## src/rtl/mips_pkg.sv

```systemverilog
// Shared widths and encodings for the 32-bit MIPS core pipeline stages.
package mips_pkg;

    localparam int unsigned DATA_W     = 32;
    localparam int unsigned REG_ADDR_W = 5;
    localparam int unsigned ALU_S_W    = 3;
    localparam int unsigned IMM_W      = 16;

    typedef enum logic [ALU_S_W-1:0] {
        ALU_AND = 3'b000,
        ALU_OR  = 3'b001,
        ALU_ADD = 3'b010,
        ALU_XOR = 3'b011,
        ALU_NOR = 3'b100,
        ALU_SLL = 3'b101,
        ALU_SUB = 3'b110,
        ALU_SLT = 3'b111
    } alu_op_e;

    typedef enum logic [1:0] {
        FWD_REG   = 2'b00,
        FWD_EXMEM = 2'b01,
        FWD_MEMWB = 2'b10
    } fwd_sel_e;

endpackage

```

## src/rtl/fwd_mux.sv

```systemverilog
// Operand bypass selector: picks the freshest value for one source register.
module fwd_mux
    import mips_pkg::*;
#(
    parameter int unsigned DATA_W     = mips_pkg::DATA_W,
    parameter int unsigned REG_ADDR_W = mips_pkg::REG_ADDR_W
) (
    input  logic [REG_ADDR_W-1:0] src_addr,
    input  logic [DATA_W-1:0]     reg_data,
    input  logic                  exmem_reg_write,
    input  logic [REG_ADDR_W-1:0] exmem_rd_addr,
    input  logic [DATA_W-1:0]     exmem_result,
    input  logic                  memwb_reg_write,
    input  logic [REG_ADDR_W-1:0] memwb_rd_addr,
    input  logic [DATA_W-1:0]     memwb_result,
    output logic [1:0]            sel,
    output logic [DATA_W-1:0]     data
);

    logic src_nonzero;

    assign src_nonzero = (src_addr != '0);

    // $zero is hardwired, so a pending write to it must never be bypassed
    always_comb begin
        sel  = FWD_REG;
        data = reg_data;
        if (src_nonzero && exmem_reg_write && (exmem_rd_addr == src_addr)) begin
            sel  = FWD_EXMEM;
            data = exmem_result;
        end else if (src_nonzero && memwb_reg_write && (memwb_rd_addr == src_addr)) begin
            sel  = FWD_MEMWB;
            data = memwb_result;
        end
    end

endmodule

```

## src/rtl/id_ex_stage.sv

```systemverilog
// ID/EX pipeline register with stall/flush control, immediate extension and
// EX/MEM, MEM/WB operand forwarding feeding the ALU.
module id_ex_stage
    import mips_pkg::*;
#(
    parameter int unsigned DATA_W     = mips_pkg::DATA_W,
    parameter int unsigned REG_ADDR_W = mips_pkg::REG_ADDR_W,
    parameter int unsigned ALU_S_W    = mips_pkg::ALU_S_W,
    parameter int unsigned IMM_W      = mips_pkg::IMM_W
) (
    input  logic                  clk,
    input  logic                  rst_n,
    input  logic                  stall,
    input  logic                  flush,
    input  logic                  id_valid,
    input  logic [ALU_S_W-1:0]    id_ALU_s,
    input  logic [DATA_W-1:0]     id_rs_data,
    input  logic [DATA_W-1:0]     id_rt_data,
    input  logic [IMM_W-1:0]      id_imm,
    input  logic                  id_use_imm,
    input  logic                  id_sign_ext,
    input  logic [REG_ADDR_W-1:0] id_rs_addr,
    input  logic [REG_ADDR_W-1:0] id_rt_addr,
    input  logic [REG_ADDR_W-1:0] id_rd_addr,
    input  logic                  id_reg_write,
    input  logic                  exmem_reg_write,
    input  logic [REG_ADDR_W-1:0] exmem_rd_addr,
    input  logic [DATA_W-1:0]     exmem_result,
    input  logic                  memwb_reg_write,
    input  logic [REG_ADDR_W-1:0] memwb_rd_addr,
    input  logic [DATA_W-1:0]     memwb_result,
    output logic                  ex_valid,
    output logic [ALU_S_W-1:0]    ALU_s,
    output logic [DATA_W-1:0]     a,
    output logic [DATA_W-1:0]     b,
    output logic [DATA_W-1:0]     ex_store_data,
    output logic [REG_ADDR_W-1:0] ex_rd_addr,
    output logic                  ex_reg_write,
    output logic [1:0]            fwd_a_sel,
    output logic [1:0]            fwd_b_sel
);

    logic                  valid_q,     valid_d;
    logic [ALU_S_W-1:0]    alu_s_q,     alu_s_d;
    logic [DATA_W-1:0]     rs_data_q,   rs_data_d;
    logic [DATA_W-1:0]     rt_data_q,   rt_data_d;
    logic [DATA_W-1:0]     imm_q,       imm_d;
    logic                  use_imm_q,   use_imm_d;
    logic [REG_ADDR_W-1:0] rs_addr_q,   rs_addr_d;
    logic [REG_ADDR_W-1:0] rt_addr_q,   rt_addr_d;
    logic [REG_ADDR_W-1:0] rd_addr_q,   rd_addr_d;
    logic                  reg_write_q, reg_write_d;

    logic [DATA_W-1:0]     imm_ext;
    logic [DATA_W-1:0]     rt_fwd;

    // Extension happens before the register so EX sees a full-width constant
    assign imm_ext = {{(DATA_W-IMM_W){id_sign_ext & id_imm[IMM_W-1]}}, id_imm};

    always_comb begin
        valid_d     = valid_q;
        alu_s_d     = alu_s_q;
        rs_data_d   = rs_data_q;
        rt_data_d   = rt_data_q;
        imm_d       = imm_q;
        use_imm_d   = use_imm_q;
        rs_addr_d   = rs_addr_q;
        rt_addr_d   = rt_addr_q;
        rd_addr_d   = rd_addr_q;
        reg_write_d = reg_write_q;
        if (flush) begin
            valid_d     = 1'b0;
            alu_s_d     = '0;
            rs_data_d   = '0;
            rt_data_d   = '0;
            imm_d       = '0;
            use_imm_d   = 1'b0;
            rs_addr_d   = '0;
            rt_addr_d   = '0;
            rd_addr_d   = '0;
            reg_write_d = 1'b0;
        end else if (!stall) begin
            valid_d     = id_valid;
            alu_s_d     = id_ALU_s;
            rs_data_d   = id_rs_data;
            rt_data_d   = id_rt_data;
            imm_d       = imm_ext;
            use_imm_d   = id_use_imm;
            rs_addr_d   = id_rs_addr;
            rt_addr_d   = id_rt_addr;
            rd_addr_d   = id_rd_addr;
            reg_write_d = id_reg_write & id_valid;
        end
    end

    always_ff @(posedge clk or negedge rst_n) begin
        if (!rst_n) begin
            valid_q     <= 1'b0;
            alu_s_q     <= '0;
            rs_data_q   <= '0;
            rt_data_q   <= '0;
            imm_q       <= '0;
            use_imm_q   <= 1'b0;
            rs_addr_q   <= '0;
            rt_addr_q   <= '0;
            rd_addr_q   <= '0;
            reg_write_q <= 1'b0;
        end else begin
            valid_q     <= valid_d;
            alu_s_q     <= alu_s_d;
            rs_data_q   <= rs_data_d;
            rt_data_q   <= rt_data_d;
            imm_q       <= imm_d;
            use_imm_q   <= use_imm_d;
            rs_addr_q   <= rs_addr_d;
            rt_addr_q   <= rt_addr_d;
            rd_addr_q   <= rd_addr_d;
            reg_write_q <= reg_write_d;
        end
    end

    fwd_mux #(
        .DATA_W     (DATA_W),
        .REG_ADDR_W (REG_ADDR_W)
    ) u_fwd_rs (
        .src_addr        (rs_addr_q),
        .reg_data        (rs_data_q),
        .exmem_reg_write (exmem_reg_write),
        .exmem_rd_addr   (exmem_rd_addr),
        .exmem_result    (exmem_result),
        .memwb_reg_write (memwb_reg_write),
        .memwb_rd_addr   (memwb_rd_addr),
        .memwb_result    (memwb_result),
        .sel             (fwd_a_sel),
        .data            (a)
    );

    fwd_mux #(
        .DATA_W     (DATA_W),
        .REG_ADDR_W (REG_ADDR_W)
    ) u_fwd_rt (
        .src_addr        (rt_addr_q),
        .reg_data        (rt_data_q),
        .exmem_reg_write (exmem_reg_write),
        .exmem_rd_addr   (exmem_rd_addr),
        .exmem_result    (exmem_result),
        .memwb_reg_write (memwb_reg_write),
        .memwb_rd_addr   (memwb_rd_addr),
        .memwb_result    (memwb_result),
        .sel             (fwd_b_sel),
        .data            (rt_fwd)
    );

    assign ex_valid      = valid_q;
    assign ALU_s         = alu_s_q;
    assign ex_rd_addr    = rd_addr_q;
    assign ex_reg_write  = reg_write_q;
    assign ex_store_data = rt_fwd;
    assign b             = use_imm_q ? imm_q : rt_fwd;

endmodule

```

## config.mk

```make
export PLATFORM = asap7
export DESIGN_NAME = id_ex_stage
export DESIGN_NICKNAME = d
export VERILOG_FILES = /design/src/rtl/mips_pkg.sv /design/src/rtl/fwd_mux.sv /design/src/rtl/id_ex_stage.sv
export SDC_FILE = /design/constraint.sdc
export NUM_CORES = 1
export LEC_CHECK = 0
export ABC_CLOCK_PERIOD_IN_PS = 280
export BUFFER_PORTS_ARGS = -buffer_cell BUFx2_ASAP7_75t_R
export CORE_UTILIZATION = 34
export CORNER = BC
export CTS_BUF_LIST = BUFx4_ASAP7_75t_R BUFx8_ASAP7_75t_R
export CTS_CLUSTER_SIZE = 30
export DETAILED_ROUTE_END_ITERATION = 6
export GPL_ROUTABILITY_DRIVEN = 0
export PLACE_DENSITY_LB_ADDON = 0.15
export SETUP_SLACK_MARGIN = 5.0
export SLEW_MARGIN = 0
export SYNTH_ARGS = -nofsm -noshare
export SYNTH_HDL_FRONTEND = slang
export SYNTH_SLANG_ARGS = --single-unit
export TNS_END_PERCENT = 5
```

## constraint.sdc

```tcl
# times in ps, capacitances in fF
create_clock -name clk -period 280 [get_ports clk]
set_input_delay 56 -clock clk [delete_from_list [all_inputs] [get_ports clk]]
set_output_delay 56 -clock clk [all_outputs]
set_load 2 [all_outputs]
```

* Word level (Yosys, flattened, before mapping) *
Index checks and enable logic that the tools add are counted.
W data, S select, Z words.

storage, ports and cells
  flip-flop bits (word level) = 117
  logic and storage cells = 56
  input bits = 182
  output and inout port bits = 110

cells by class
  eq/ne operators = 5
  mux-type cells = 29
  reduce and logical (&&, ||, !) cells = 10
  bitwise gates (word level) = 2

operator list
  kind                  number
  $mux W32              11
  $mux W5               6
  $eq A5 B5 Y1          4
  $reduce_bool A5 Y1    2
  $logic_and A1 B1 Y1   8
  $mux W2               4
  $mux W1               6
  $mux W3               2
  $and A1 B1 Y1         2
  $ne A2 B1 Y1 const B  1

* Longest topological paths before layout *
Gate-level depths: netlist of the first run.

  depth in word-level cells = 6
  depth in mapped cells = 7
  depth with buffers taken out = 6

* Hierarchy *
From an unflattened synthesis of the first run, not the netlist that was laid out.

unflattened totals
  cells, all modules = 1005
  area total of the unflattened synthesis = 131.891 um^2

modules (own cells, without submodules)
  module       seq. area each (um^2)  times used  cells each  area each (um^2)
  id_ex_stage  38.666                 1           585         79.607
  fwd_mux      0.000                  2           210         26.142

* Least setup slack after synthesis of the first run *
OpenSTA, ideal clock, no wires.

  kind = reg-to-output
  start point = register rt_addr_q[0]
  end point = output port b[0]
  arrival = 205.6 ps
  path buffers = 2
  cell stages (with the launch flop) = 8
  required time = 224.0 ps
  slack = 18.4 ps
  path through = DFFASRHQNx1 -> XNOR2x1 -> OR5x1 -> BUFx3 -> BUFx3 -> OR3x1 -> OA31x2 -> AO21x2

on the way
  cells in the longest elaborated chain, start to end = 6
  elaborated cells between the ends (all ways) = 10
  classes of those cells = 2 x eq/ne; 3 x mux; 5 x reduce/logical

ends and longest elaborated chain
  item                              RTL line            source
  start: declaration                id_ex_stage.sv:50   logic [REG_ADDR_W-1:0] rt_addr_q, rt_addr_d;
  start signal: assignment          id_ex_stage.sv:116  rt_addr_q <= rt_addr_d;
  $reduce_bool A5 Y1                fwd_mux.sv:22       assign src_nonzero = (src_addr != '0);
  $logic_and A1 B1 Y1 (2 in a row)  fwd_mux.sv:31       end else if (src_nonzero && memwb_reg_write && (memwb_rd_addr == src_addr)) begin
  $mux W32                          fwd_mux.sv:31
  $mux W32 (*)                      fwd_mux.sv:28       if (src_nonzero && exmem_reg_write && (exmem_rd_addr == src_addr)) begin
  net ex_store_data[0]              id_ex_stage.sv:36   output logic [DATA_W-1:0] ex_store_data,
  $mux W32 (*)                      id_ex_stage.sv:159  assign b = use_imm_q ? imm_q : rt_fwd;
  end: declaration                  id_ex_stage.sv:35   output logic [DATA_W-1:0] b,

Mark *: on every way through the listed nets, which the timed path passes. The rest lies on a longest branch.

* Final worst setup path of the first run *
  start point = register rt_addr_q[2]
  end point = output port b[20]

on the way
  cells in the longest elaborated chain, start to end = 6
  elaborated cells between the ends (all ways) = 10
  classes of those cells = 2 x eq/ne; 3 x mux; 5 x reduce/logical

ends and longest elaborated chain
  item                              RTL line
  $reduce_bool A5 Y1                fwd_mux.sv:22
  $logic_and A1 B1 Y1 (2 in a row)  fwd_mux.sv:31
  $mux W32                          fwd_mux.sv:31
  $mux W32 (*)                      fwd_mux.sv:28
  $mux W32 (*)                      id_ex_stage.sv:159

Mark *: on every way between the ends. The rest lies on a longest branch, timed or not.

==> results of run 1 <==
-- routing by layer --
metal	up-vias	wire length [um]	track usage, %	part of all wire, %
M1	3588	-	-	-
M2	5276	1440	23.9	40
M3	595	1560	18.3	44
M4	204	313	3.44	8.8
M5	0	244	4.25	6.9
M6	0	0	0	0
M7	-	0	0	0
-- power groups by stage --
stage | Clock [mW] | Combinational [mW] | Sequential (mW)
final | 0.310 | 0.509 | 0.414
after global routing | 0.332 | 0.532 | 0.416
after CTS | 0.316 | 0.501 | 0.414
after detailed placement | 0 | 0.495 | 0.426
after global placement | 0 | 0.495 | 0.426
after floorplan | 0 | 0.308 | 0.422
-- critical path, cell delays in order (launching register included) --
cell and delay, ps:
DFFASRHQNx1 58, XOR2x2 30, AND4x2 37, BUFx12f 20, BUFx6f 18, AOI21x1 10, OA31x2 19, AO21x2 17
BUFx2 16
-- layout make-up --
cell class,count,area [sq um],share of cell area [%]
Clock buffer,9,0.919,0.610
Clock inverter,7,1.08,0.717
Inverter,16,0.773,0.514
Multi-Input combinational cell,647,68.5,45.5
Sequential cell,102,38.7,25.7
Tap cell,134,3.91,2.60
Tie cell,102,4.46,2.96
Timing Repair Buffer,371,32.2,21.4
-- per-stage QoR --
step / cell area [sq um] / hold WS [ps] / util, %
CTS: 149 / 0.0781 / 45.0
detailed placement: 146 / 48.9 / 44.1
global route: 150 / 6.27 / 45.6
finish: 150 / 11.4 / 45.6
floorplan: 119 / 39.1 / -
global placement: 146 / 48.5 / 44.1
-- worst paths after layout --
kind	startpoint	endpoint	slack (ps)	depth (start not counted)
hold / removal	id_use_imm	use_imm_q	11	3
min in group asynchronous	rst_n	imm_q[7]	13	2
setup / recovery	rt_addr_q[2]	b[20]	-66	8
hold reg to reg	ex_reg_write	ex_reg_write	49	2
max in group asynchronous	rst_n	rt_data_q[31]	204	3
setup reg to reg	use_imm_q	use_imm_q	145	3
-- state kept, by name, indices dropped and copies added, names as in the netlist --
signal	flops
rs_data_q	32
ex_reg_write	1
rt_data_q	32
ex_rd_addr	5
use_imm_q	1
imm_q	17
rt_addr_q	5
rs_addr_q	5
ex_valid	1
ALU_s	3
-- logic make-up after synthesis --
| group | Yosys count | share of synthesized area [%] |
|---|---|---|
| buffers and inverters | 100 | 6.35 |
| AO/OA/AOI/OAI | 295 | 31.3 |
| AND/OR/NAND/NOR | 334 | 25.8 |
| XOR/XNOR | 18 | 2.57 |
| other | 1 | 0.0383 |
| flip-flops | 102 | 33.9 |
-- timing repair --
| action | 4_1_cts | 5_1_grt |
|---|---|---|
| pin swaps | 5 | 27 |
| setup buffers | 1 | 2 |
| gates resized for setup | 21 | 45 |
| endpoints found under the setup margin | 100 | 100 |
| gates cloned | 0 | 6 |
| endpoints found under the hold margin | 0 | 5 |
| hold buffers | 0 | 1 |
-- cells in the final DEF, fill, tap and decap left out --
cell type,n
OR5x2,2
AOI21x1,130
OA22x2,2
AO21x2,28
OR3x1,64
BUFx4,9
OAI21x1,33
AO21x1,36
BUFx3,66
NAND2x1,111
OA31x2,32
XOR2x2,5
OR3x2,2
NOR2x2,1
NOR3x2,1
NOR2x1,23
CKINVDCx6p67,1
INVx3,2
XNOR2x1,3
CKINVDCx5p33,1
AND3x1,32
TIEHIx1,102
OA21x2,34
DFFASRHQNx1,102
AND4x2,1
INVx4,1
BUFx12f,5
BUFx4f,1
BUFx2,255
AND2x2,1
INVx2,3
NAND2x2,1
OR4x1,1
INVx1,13
INVx5,2
BUFx6f,44
OR2x2,92
XNOR2x2,10
AND5x1,2
==> summary.md, run 1 <==
| Metric | Value |
|---|---|
| Final Cycle Share | 123% |
| Total number of vias | 9663 |
| FFs w/ async S/R, synth | 100% |
| Post-synth cell types | 30 |
| Cell area power density | between 8000 and 9000 mW/mm^2 |
| Syn Std Cell Area | roughly 110 sq um |
| Switching Power | 502 uW |
| Worst VDD drop | 2440 uV |
| Later-pin clock latency in the skew report | 52 ps |
| TritonCTS Buffers | 9 |
| CTS max path bufs | 2 |
| Number of non-filler instances in the completed layout | roughly 1400 |
| Tmin final | 346 ps |
| Maxcap violations | 0 |
| Detailed-placement wirelength estimate | 2740 um |
| Die X | 20.3 um |
| Failing checks | negative setup slack |
| Die area | 413 sq um |
| Data arrival, critical path | 290 ps |
| # DRC | 0 |
| Port bufs | 291 |
| # placed instances | 1362 |
| Routed length per instance | 2.56 um |
| Slew @ Worst Pin | around 160 ps |
| Ranking of synthesized cells by area | DFFASRHQNx1 (34%), AOI21x1 (13%), NAND2x1 (8.6%) |
| Dominant synthesized flop cell | DFFASRHQNx1 |
| Pin count of the biggest net entering global routing | 50 |
| Combinational cell fraction of total power | 41.3% |
| Pre-CTS WS | -20.4 ps |
| Leakage | 87.1 nW |
| Final WS setup | -65.6 ps |
| Most frequent cell after synthesis | AOI21x1 |
| Slew margin rel. | 50.6% |
| Synth area leader | DFFASRHQNx1 |
| Slew Limit Fails | 0 |
| Share of cells above drive strength 1 | 48.0% |
| Part of the Yosys area used for sequential elements | roughly a third |
| CP Class | register to output pin |
| Finish-stage setup viols | 100 |
| Synth top cells by count | AOI21x1 (130), NAND2x1 (112), DFFASRHQNx1 (102) |
| Antenna-violating nets left | 0 |
| Critical Path RT | 224 ps |
| # diodes | 0 |
| Clock-pin transition on the worst setup and hold timing paths | about 28 ps |
| Syn Area/Cell | 0.134 sq um |
| Aggregate global routing overflow | 0 |
| Synth warnings | 1 |
| CP max FO | 22 |
| Total wire length | 3560 um |
| Overall Global Routing Usage | roughly a tenth |
| Clock Skew | 0 ps |
| CTS tree | built |
| HP Class | input pin to register |
| Row cnt | 67 |
| Final nets | 1431 |
| Cell Int Power | 731 uW |
| Design Power | 1.23 mW |
| Outcome | complete, but fails checks |
| Number of global-route vias before repair | 8922 |
| RSZ-0062 raised after global routing | yes |
| Final TNS setup | -5375 ps |
| Vias per inst | just under 7 |
| First drt pass iteration count | 4 |
| Syn Inst Count | 850 |
| I/O pin total | approximately 290 |
| Yosys reg bits | 102 |
| P&R area growth vs syn | 31.8% |
| # clock sinks | 102 |
| Clock root cell | BUFx4 |
| CTS H-Tree Depth | 3 |
| Switching Fraction | 40.7% |
| Starting Density | 34.6% |
| F_max | 2890 MHz |
| Fill cells | 1849 |
| Die H | between 20 and 25 um |
| CP Capture Type | output pin |
| Yosys top cell area share | around a third |
| First-iteration detailed-routing DRC count | 224 |
| Core area | 330 sq um |
| Hold Fails Final Rpt | 0 |
| Clock power share | between 20 and 30% |
| Seq pwr share | 33.6% |
| First-pass GRT wire length | 5160 um |
| Startpoint types | register |
(Power assumes the default switching activity.)
==> run 2: changes to the inputs <==
Settings changed: RECOVER_POWER set to 50.
==> summary.md, run 2 (same netlist as run 1, synthesis figures left out) <==
| Metric | Value |
|---|---|
| First drt pass iteration count | 4 |
| Final Cycle Share | 123% |
| Later-pin clock latency in the skew report | slightly above 50 ps |
| Failing checks | negative setup slack |
| Clock root cell | BUFx4 |
| Hold WS | between 10 and 15 ps |
| First-iteration detailed-routing DRC count | 193 |
| Port bufs | roughly 290 |
| Final nets | approximately 1400 |
| Finish-stage setup viols | 100 |
| # clock sinks | just over 100 |
| Leakage | 86.7 nW |
| Crit path cell chain | XOR2x2, AND4x2, BUFx12f, BUFx6f, AOI21x1, OA31x2, AO21x2, BUFx2 |
| Final TNS setup | -5377 ps |
| Slew Limit Fails | 0 |
| Maxcap violations | 0 |
| Core area | 330 sq um |
| # diodes | 0 |
| Most frequent cells in the layout | BUFx2 (261), AOI21x1 (130), NAND2x1 (111) |
| Share of cells above drive strength 1 | 47.9% |
| F_max | 2900 MHz |
| Die area | 413 sq um |
| TritonCTS Buffers | 9 |
| Data arrival, critical path | about 290 ps |
| Vias per inst | 6.98 |
| HP Class | input pin to asynchronous set/reset pin |
| Critical Path RT | 224 ps |
| Hold Fails Final Rpt | 0 |
| Slew @ Worst Pin | around 160 ps |
| Overall Global Routing Usage | between 10% and 20% |
| Total wire length | 3560 um |
| Row cnt | 67 |
| Antenna-violating nets left | 0 |
| Fill cells | 1851 |
| Clock Skew | 0 ps |
| Crit-path max cell delay | between 50 and 60 ps |
| Tmin final | around 350 ps |
| Detailed-placement wirelength estimate | roughly 2700 um |
| CTS tree | built |
| Starting Density | 34.6% |
| Startpoint types | register |
| Cell area power density | between 8000 and 9000 mW/mm^2 |
| Slew margin rel. | 50.5% |
| Worst VDD drop | 2430 uV |
| I/O pin total | ~290 |
| First-pass GRT wire length | 5160 um |
| Number of global-route vias before repair | 8922 |
| RSZ-0062 raised after global routing | yes |
| P&R area growth vs syn | 31.5% |
| CTS max path bufs | 2 |
| CTS H-Tree Depth | 3 |
| CP max stage cell | DFFASRHQNx1 |
| Most common cell after layout, fill and taps aside | BUFx2 |
| Biggest regs | rs_data_q x32, rt_data_q x32, imm_q x17 |
| CP max FO | 22 |
| Total number of vias | 9688 |
| Die H | 20.3 um |
| Routed length per instance | 2.56 um |
| Aggregate global routing overflow | 0 |
| # DRC | 0 |
| Die X | 20.3 um |
| Final WS setup | -65.0 ps |
| Pin count of the biggest net entering global routing | 50 |
| CP Class | register to output pin |
| Outcome | complete, but fails checks |
| Clock-pin transition on the worst setup and hold timing paths | ~25 ps |
| CP Capture Type | output pin |
-- run 2: cell types whose count changed in the layout (fill, tap and decap cells not counted) --
| cell | previous run | this run |
|---|---|---|
| BUFx2 | 255 | 261 |
| BUFx6f | 44 | 40 |
| BUFx3 | 66 | 64 |
| INVx1 | 13 | 14 |
| INVx3 | 2 | 1 |
-- run 2: cell type report --
cell class | instances | area (sq um) | share of cell area (%)
Tap cell | 134 | 3.91 | 2.60
Sequential cell | 102 | 38.7 | 25.8
Clock inverter | 7 | 1.08 | 0.719
Multi-Input combinational cell | 647 | 68.5 | 45.6
Timing Repair Buffer | 371 | 31.9 | 21.2
Tie cell | 102 | 4.46 | 2.97
Clock buffer | 9 | 0.919 | 0.612
Inverter | 16 | 0.744 | 0.495
-- run 2: per-stage QoR --
step | area (sq um) | total power [mW] | util, % | setup slack, ps | instances
4_1_cts | 149 | 1.23 | 45.0 | -66.1 | 1379
5_1_grt | 150 | 1.28 | 45.5 | -76.5 | 1388
2_1_floorplan | 119 | 0.730 | - | 18.4 | 951
6_report | 150 | 1.23 | 45.5 | -65.0 | 1388
3_3_place_gp | 146 | 0.920 | 44.1 | -18.3 | 1362
3_5_place_dp | 146 | 0.921 | 44.1 | -20.4 | 1362
-- run 2: metal layers --
layer / global-route usage, % / wire (um)
M2: 23.9 / 1430
M6: 0 / 0
M7: 0 / 0
M4: 3.44 / 314
M5: 4.25 / 245
M3: 18.3 / 1560
-- run 2: report_power, final --
part	switching [mW]	internal (mW)	leakage, nW	total, mW
combinational	0.263	0.245	74.6	0.507
sequential	0.0254	0.389	10.8	0.414
clock	0.214	0.0964	1.19	0.310
-- run 2: worst paths after layout --
kind / startpoint / end / slack [ps] / cells past startpoint
min in group clk: id_use_imm / use_imm_q / 11 / 3
worst min-delay path: rst_n / imm_q[7] / 11 / 2
worst max register to register: use_imm_q / use_imm_q / 146 / 3
worst max-delay path: rt_addr_q[2] / b[20] / -65 / 8
worst min register to register: ex_reg_write / ex_reg_write / 49 / 2
max in group asynchronous: rst_n / rt_data_q[31] / 176 / 3
-- run 2: critical path: cells and delay by family, from the launching register on --
kind	cells	cell delay (ps)
and+or+nand+nor	1	37
AOI/OAI and AO/OA	3	46
DFF	1	58
xor gates and xnor gates	1	30
buffers and inverters	3	54
-- run 2: what timing repair did --
item / CTS / global route
hold buffers: 0 / 1
endpoints found under the hold margin: 0 / 5
resized for setup: 21 / 45
cloned: 0 / 6
pin swaps: 5 / 27
endpoints found under the setup margin: 100 / 100
setup buffers: 1 / 2
